## config.mk

```make
export PLATFORM = ihp-sg13g2
export DESIGN_NAME = fir_result_capture_flat
export DESIGN_NICKNAME = d
export VERILOG_FILES = /design/src/rtl/fir_result_capture_if.sv /design/src/rtl/fir_result_capture.sv /design/src/flat_wrapper.sv
export SDC_FILE = /design/constraint.sdc
export NUM_CORES = 2
export LEC_CHECK = 0
export CAP_MARGIN = 0
export CORE_MARGIN = 22
export CORE_UTILIZATION = 30
export CTS_CLUSTER_DIAMETER = 40
export CTS_CLUSTER_SIZE = 4
export DETAILED_ROUTE_END_ITERATION = 16
export DONT_BUFFER_PORTS = 1
export HOLD_SLACK_MARGIN = 0.08
export SETUP_SLACK_MARGIN = 0.02
export SLEW_MARGIN = 0
export SYNTH_ARGS = -nofsm -noshare
export SYNTH_HDL_FRONTEND = slang
export SYNTH_SLANG_ARGS = --single-unit
```

## constraint.sdc

```tcl
create_clock -name clk -period 1.85 [get_ports clk]
set_clock_uncertainty 0.2 [all_clocks]
set_input_delay 0 -clock clk [delete_from_list [all_inputs] [get_ports clk]]
set_output_delay 0 -clock clk [all_outputs]
set_load 0.02 [all_outputs]
```

## src/rtl/fir_result_capture_if.sv

```systemverilog
// fir_result_capture_if: filter-result input stream plus valid/ready drained-word output stream
//   din/din_valid   : signed filter result and its strobe (no backpressure)
//   dout/dout_valid : registered drained word and its valid flag
//   dout_ready      : consumer accepts dout this cycle
interface fir_result_capture_if #(
  parameter int IN_W  = 65,
  parameter int OUT_W = 16
);
  logic signed [IN_W-1:0]  din;
  logic                    din_valid;
  logic signed [OUT_W-1:0] dout;
  logic                    dout_valid;
  logic                    dout_ready;
  modport master (output din, din_valid, dout_ready, input dout, dout_valid);
  modport slave  (input din, din_valid, dout_ready, output dout, dout_valid);
endinterface

```

## src/rtl/fir_result_capture.sv

```systemverilog
// fir_result_capture: drop FIR warm-up samples, scale+saturate, buffer one frame, drain via valid/ready
//   clk, rst  : single clock, asynchronous active-high reset
//   start     : capture request, honoured in IDLE or DONE only
//   s         : input stream (din/din_valid) and output stream (dout/dout_valid/dout_ready)
//   busy      : high in SKIP, CAPTURE and DRAIN
//   done      : level, high in DONE
//   ovf_count : saturated samples in the current frame, sticky at 255
module fir_result_capture #(
  parameter int IN_W  = 65,
  parameter int OUT_W = 16,
  parameter int SHIFT = 15,
  parameter int DEPTH = 200,
  parameter int SKIP  = 8
) (
  input  logic                       clk,
  input  logic                       rst,
  input  logic                       start,
  fir_result_capture_if.slave        s,
  output logic                       busy,
  output logic                       done,
  output logic [7:0]                 ovf_count
);
  localparam int AW = DEPTH > 1 ? $clog2(DEPTH) : 1;
  localparam logic signed [IN_W-1:0] MAXV = {{(IN_W-OUT_W+1){1'b0}}, {(OUT_W-1){1'b1}}};
  localparam logic signed [IN_W-1:0] MINV = ~MAXV;
  typedef enum logic [2:0] {S_IDLE, S_SKIP, S_CAPTURE, S_DRAIN, S_DONE} state_t;
  state_t state, nxt;
  logic [OUT_W-1:0] mem [DEPTH];
  logic [OUT_W-1:0] rd_data, sat;
  logic [AW-1:0] wr_ptr, rd_addr;
  logic [7:0] skip_cnt;
  logic signed [IN_W-1:0] q;
  logic rd_vld, rd_all, hi, lo, go, wr, last_wr, hs, load, ren;
  assign go      = start && (state == S_IDLE || state == S_DONE);
  assign q       = s.din >>> SHIFT;
  assign hi      = q > MAXV;
  assign lo      = q < MINV;
  assign sat     = hi ? {1'b0, {(OUT_W-1){1'b1}}} : lo ? {1'b1, {(OUT_W-1){1'b0}}} : q[OUT_W-1:0];
  assign wr      = state == S_CAPTURE && s.din_valid;
  assign last_wr = wr && wr_ptr == AW'(DEPTH-1);
  assign hs      = s.dout_valid && s.dout_ready;
  // rd_data is a one-word prefetch stage between the RAM and the output register
  assign load    = rd_vld && (!s.dout_valid || s.dout_ready);
  assign ren     = state == S_DRAIN && !rd_all && (!rd_vld || load);
  assign busy    = state inside {S_SKIP, S_CAPTURE, S_DRAIN};
  assign done    = state == S_DONE;
  always_ff @(posedge clk or posedge rst)
    if (rst) state <= S_IDLE;
    else     state <= nxt;
  always_comb begin
    nxt = state;
    case (state)
      S_IDLE, S_DONE: nxt = start ? (SKIP == 0 ? S_CAPTURE : S_SKIP) : state;
      S_SKIP:         nxt = s.din_valid && skip_cnt == 8'(SKIP-1) ? S_CAPTURE : state;
      S_CAPTURE:      nxt = last_wr ? S_DRAIN : state;
      // the last word is in dout once every word has been read and the prefetch is empty
      S_DRAIN:        nxt = hs && rd_all && !rd_vld ? S_DONE : state;
      default:        nxt = S_IDLE;
    endcase
  end
  always_ff @(posedge clk or posedge rst) begin
    if (rst) begin
      wr_ptr       <= '0;
      rd_addr      <= '0;
      skip_cnt     <= '0;
      ovf_count    <= '0;
      rd_vld       <= 1'b0;
      rd_all       <= 1'b0;
      s.dout       <= '0;
      s.dout_valid <= 1'b0;
    end else begin
      if (go) begin
        wr_ptr    <= '0;
        rd_addr   <= '0;
        skip_cnt  <= '0;
        ovf_count <= '0;
        rd_vld    <= 1'b0;
        rd_all    <= 1'b0;
      end
      if (state == S_SKIP && s.din_valid) skip_cnt <= skip_cnt + 8'd1;
      if (wr) begin
        wr_ptr <= wr_ptr + AW'(1);
        if ((hi || lo) && ovf_count != 8'hff) ovf_count <= ovf_count + 8'd1;
      end
      if (ren) begin
        rd_addr <= rd_addr + AW'(1);
        rd_all  <= rd_addr == AW'(DEPTH-1);
        rd_vld  <= 1'b1;
      end else if (load) rd_vld <= 1'b0;
      if (load) begin
        s.dout       <= rd_data;
        s.dout_valid <= 1'b1;
      end else if (hs) s.dout_valid <= 1'b0;
    end
  end
  always_ff @(posedge clk) begin
    if (wr)  mem[wr_ptr] <= sat;
    if (ren) rd_data <= mem[rd_addr];
  end
endmodule

```

## src/flat_wrapper.sv

```systemverilog
// flat-port wrapper written by rule: the top's interface ports become plain ports
module fir_result_capture_flat 
#(
  parameter int IN_W  = 65,
  parameter int OUT_W = 16,
  parameter int SHIFT = 15,
  parameter int DEPTH = 200,
  parameter int SKIP  = 8
)
  (clk, rst, start, busy, done, ovf_count, s_din, s_din_valid, s_dout_ready, s_dout, s_dout_valid);
  fir_result_capture_if #(.IN_W(IN_W), .OUT_W(OUT_W)) s_i ();
  input  logic clk;
  input  logic rst;
  input  logic start;
  output logic busy;
  output logic done;
  output logic [7:0] ovf_count;
  input wire logic [$bits(s_i.din)-1:0] s_din;
  input wire logic [$bits(s_i.din_valid)-1:0] s_din_valid;
  input wire logic [$bits(s_i.dout_ready)-1:0] s_dout_ready;
  output wire logic [$bits(s_i.dout)-1:0] s_dout;
  output wire logic [$bits(s_i.dout_valid)-1:0] s_dout_valid;
  assign s_i.din = s_din;
  assign s_i.din_valid = s_din_valid;
  assign s_i.dout_ready = s_dout_ready;
  assign s_dout = s_i.dout;
  assign s_dout_valid = s_i.dout_valid;
  fir_result_capture #(.IN_W(IN_W), .OUT_W(OUT_W), .SHIFT(SHIFT), .DEPTH(DEPTH), .SKIP(SKIP)) u_core (.clk(clk), .rst(rst), .start(start), .s(s_i), .busy(busy), .done(done), .ovf_count(ovf_count));
endmodule
```

# Word-level counts from Yosys, hierarchy flattened
# Memory sizes are Yosys's and may differ from the RTL's. A register that Yosys moved wholly into a read port is not among the register bits.
# Cells that the tools add are included.
[totals] register_bits=54 ramBits=3200 word_cells=78 mem_count=1
[memory_table] memory="u_core.mem" words=200 width=16 rd=1 rd_ports_with_merged_regs=1 write_ports=1 line="fir_result_capture.sv:28" rtl="logic [OUT_W-1:0] mem [DEPTH];"
[op_classes] n_addsub=4 n_lt_le_gt_ge=2 n_eq_ne=12 muxes=22 n_reduce_logical=28
[op_table] op="two-way mux 8 bit" n=7
[op_table] op="greater-than comparator 50 x 16 -> 1 bit, second input constant" n=1
[op_table] op="less-than comparator 50 x 16 -> 1 bit, second input constant" n=1
[op_table] op="adder 8 x 1 -> 8 bit, second input constant" n=4
[op_table] op="two-way mux 16 bit" n=2
[op_table] op="equality test 8 bit, second input constant" n=2
[op_table] op="logical AND 1 bit" n=12
[op_table] op="two-way mux 3 bit" n=4
[op_table] op="case mux 3 bit (4 select lines)" n=1
[op_table] op="equality test 8 x 3 -> 1 bit, second input constant" n=1
[op_table] op="two-way mux 1 bit" n=8
[op_table] op="!= test 8 bit, second input constant" n=1
[op_table] op="nonzero test 2 bit" n=4
[op_table] op="equality test 3 x 2 -> 1 bit, second input constant" n=2
[op_table] op="!= test 2 bit, second input constant" n=3
[op_table] op="nonzero test 3 bit" n=2
[op_table] op="logical OR 1 bit" n=4
[op_table] op="AND reduction 4 bit" n=1
[op_table] op="equality test 3 x 1 -> 1 bit, second input constant" n=1
[op_table] op="equality test 3 bit, second input constant" n=1
[op_table] op="zero test 1 bit" n=3
[op_table] op="zero test 3 bit" n=1
[op_table] op="!= test 2 x 1 -> 1 bit, second input constant" n=1
[op_table] op="OR reduction 2 bit" n=1

# Logic depth before layout (Yosys ltp)
[depth] depth_word=6 depth_mapped=14 depth_no_buf=8

# Worst setup path before layout
# Ideal clock, no wire load.
[synth_timing] kind="reg2reg" from="register u_core.rd_addr[0]" to="register u_core.rd_data[10] (read register of u_core.mem)" setup_ns=0.136 t_arrival_ns=1.399 path_slack_ns=0.115 path_stages_with_launch=11 period_less_slack_ns=1.735 cell_sequence="dfrbpq_1 > buf_8 > buf_16 > buf_16 > buf_8 > buf_8 > buf_4 > mux4_1 > mux4_1 > a221oi_1 > a221oi_1"
[synth_lines] item="start: declaration" line="fir_result_capture.sv:30" rtl="logic [AW-1:0] wr_ptr, rd_addr;"
[synth_lines] item="start signal: assignment" line="fir_result_capture.sv:86" rtl="rd_addr <= rd_addr + AW'(1);"
[synth_lines] item="end: declaration" line="fir_result_capture.sv:29" rtl="logic [OUT_W-1:0] rd_data, sat;"

==> run_results.csv <==
group,metric,value,unit
route,first_pass_iters,5,
worst_setup_path,crit_arrival,2.96,ns
clock_network,cts-root-buf,"buf_16",
route,vias,125000,
logic_synthesis,yosysSeqAreaShare,54.9,%
worst_setup_path,startpoint,"u_core.rd_addr[1]",
placement,port_buffers,0,
logic_synthesis,syn_area_per_cell,20.9,µm²
floorplan,dieHeight,1030,µm
worst_setup_path,timing.rr.start,"u_core.rd_addr[1]",
floorplan,start_util,30.1,%
logic_synthesis,yosysUniqueCellTypes,37,
floorplan,ioPinCount,97,
floorplan,die_w,1030,µm
global_route,overflow,0,
floorplan,fp.dieArea,1060000,µm²
worst_hold_path,hold_path_class,"register to register",
placement,gp_congestion,0.497,
route,wl,733000,µm
sta,period_needed,2.72,ns
finish,final_layout_size_suffix_gt1_share,18.1,%
worst_setup_path,cp-end-kind,"register",
sta,rsz0062_at_grt,"true",
sta,setup_viol,2359,
floorplan,tap_cells,0,
power,peakVddDrop,0.0323,V
worst_hold_path,hold_path_depth,2,
clock_network,clk_pin_slew,0.02,ns
floorplan,rows,260,
finish,area_delta_synth_final,34.3,%
worst_hold_path,min_from,"u_core.mem[22][12]",
floorplan,core,969000,µm²
sta,relSlewSlack,70.3,%
finish,mostFrequentLayoutCell,"dfrbpq_1",
route,drc_errors,0,
placement,place_area,332000,µm²
worst_setup_path,critPathMaxFanout,8,
finish,layout_common_cells,"dfrbpq_1 (3264), tiehi (3216), o21ai_1 (3174), nand2_1 (2585), buf_16 (1298)",
global_route,grt_pass1_wl,1030000,µm
logic_synthesis,synth_seq_cells,3270,
clock_network,cts_buffers,1061,
worst_setup_path,crit_type,"register to register",
global_route,grt_start_max_net_pins,61,
sta,fin_ws,-0.874,ns
global_route,grt_pass1_vias,124000,
clock_network,cts_tree,"built",
sta,fin_crit_sh,147,%
sta,drv_slew,0,
power,total_leakage_power,39700,nW
placement,place_inst,18800,
route,avgRoutedWirePerCell,36.1,µm
placement,dp_hpwl,549000,µm
clock_network,clockBufferDepth,5,
route,drtAntennaViolNets,0,
worst_setup_path,cp.required,2.09,ns
route,drtIter0Drc,8524,
status,outcome,"complete, but fails checks",
clock_network,h-tree-depth,7,
status,violations,"fanout limit, setup timing",
sta,fmax,367,MHz
logic_synthesis,synth_area,292000,µm²
sta,hold_violations,0,
logic_synthesis,yosys_warnings,1,
sta,finalHoldWorstSlack,0.0773,ns
global_route,track_usage,8.52,%
finish,nets,20200,
sta,drv_fanout,4,
clock_network,cts.sinks,3270,
sta,tightest_slew,0.746,ns
clock_network,insertion_delay,0.59,ns
worst_setup_path,rr_worst_depth,14,
global_route,antenna_found_initial,21,
run,maxCapViolCount,0,
worst_setup_path,startpoint_type,"register",
route,routed_via_density,6.13,
power,power_density,679,nW/µm²
finish,stdcell_area,392000,µm²
finish,instances_no_fill,20300,
logic_synthesis,syn_inst,14000,
[flip-flops by register name, indices dropped and copies added (netlist names)]
signal	cells
u_core.mem	3200
u_core.rd_data	16
u_core.rd_addr	8
u_core.s.dout	16
u_core.wr_ptr	8
u_core.rd_vld	1
u_core.rd_all	1
u_core.s.dout_valid	1
u_core.skip_cnt	8
u_core.ovf_count	8
u_core.state	3
[metal layers]
| metal | global-route usage (%) | vias to the layer above | routed length [µm] |
|---|---|---|---|
| Metal1 | - | 61500 | - |
| Metal5 | 0.0710 | - | 2960 |
| Metal3 | 14.0 | 4053 | 325000 |
| Metal2 | 19.8 | 58900 | 361000 |
| Metal4 | 0.738 | 117 | 43400 |
[worst max-delay path: stages (launching register included)]
cell	delay [ns]
dfrbpq_2	0.19
buf_8	0.09
nor2b_2	0.10
buf_8	0.10
buf_4	0.12
buf_2	0.12
buf_8	0.10
a221oi_1	0.17
buf_2	0.14
a22oi_1	0.08
nand3_1	0.05
nand3_1	0.58
buf_8	0.22
and4_1	0.11
a221oi_1	0.17
[synthesized netlist by cell type, drive strengths merged]
master | instances | area (µm²)
dfrbpq | 3270 | 160000
o21ai | 3174 | 28800
nand2 | 2704 | 19700
buf | 1640 | 29200
mux2 | 891 | 16200
nand2b | 601 | 5450
mux4 | 519 | 19800
a221oi | 250 | 3630
a22oi | 155 | 1680
nor2 | 147 | 1130
nand3 | 130 | 1180
a21oi | 112 | 1020
nor3 | 94 | 889
a21o | 51 | 648
inv | 46 | 256
and2 | 33 | 299
or2 | 31 | 281
nand4 | 27 | 294
nor2b | 26 | 236
nor4 | 19 | 207
or3 | 14 | 178
nand3b | 9 | 114
and4 | 8 | 116
and3 | 5 | 63.5
or4 | 4 | 58.1
xnor2 | 4 | 58.1
xor2 | 2 | 29.0
tiehi | 1 | 7.26
[cells by family after synthesis]
| logic type | synth area share, % |
|---|---|
| other cells | 0.00249 |
| mux | 12.3 |
| buf+inv | 10.1 |
| simple gates | 10.4 |
| compound gates | 12.3 |
| flops | 54.9 |
| xor+xnor | 0.0299 |
[power by group]
group / switching [mW] / internal, mW
Sequential: 0.723 / 96.9
Combinational: 25.1 / 26.3
Clock: 31.2 / 85.8
Total: 57.1 / 209
[metrics by stage]
step | setup slack [ns] | TNS, ns | util (%) | total power, mW
after floorplan | 0.115 | 0 | - | 128
after global placement | -1.13 | -151.00 | 34.2 | 145
after detailed placement | -1.09 | -864.91 | 34.3 | 146
after CTS | -0.769 | -46.22 | 40.0 | 264
after global routing | -0.889 | -111.86 | 40.4 | 272
final | -0.874 | -232.12 | 40.4 | 266
[area by class of cell]
cell class | count | area, µm²
Multi-Input combinational cell | 9010 | 103000
Antenna cell | 2 | 10.9
Clock inverter | 141 | 849
Fill cell | 55800 | 577000
Clock buffer | 1093 | 49600
Inverter | 46 | 259
Timing Repair Buffer | 3542 | 54800
Tie cell | 3216 | 23300
Sequential cell | 3270 | 160000
[worst paths after layout]
kind	end	slack, ns
worst max-delay path	u_core.rd_data[4]	-0.87
worst min-delay path	u_core.mem[22][12]	0.08
worst min register to register	u_core.mem[22][12]	0.08
max in group asynchronous	u_core.s.dout[9]	-0.13
min in group asynchronous	u_core.rd_addr[2]	0.68
worst max register to register	u_core.rd_data[4]	-0.87
[timing repair]
item,in CTS,in global routing
hold buffers,76,35
hold endpoints to repair,3324,250
pin swaps,136,134
gates resized for setup,395,346
setup buffers,65,139
setup endpoints to repair,1864,2861
(Power assumes the default switching activity.)
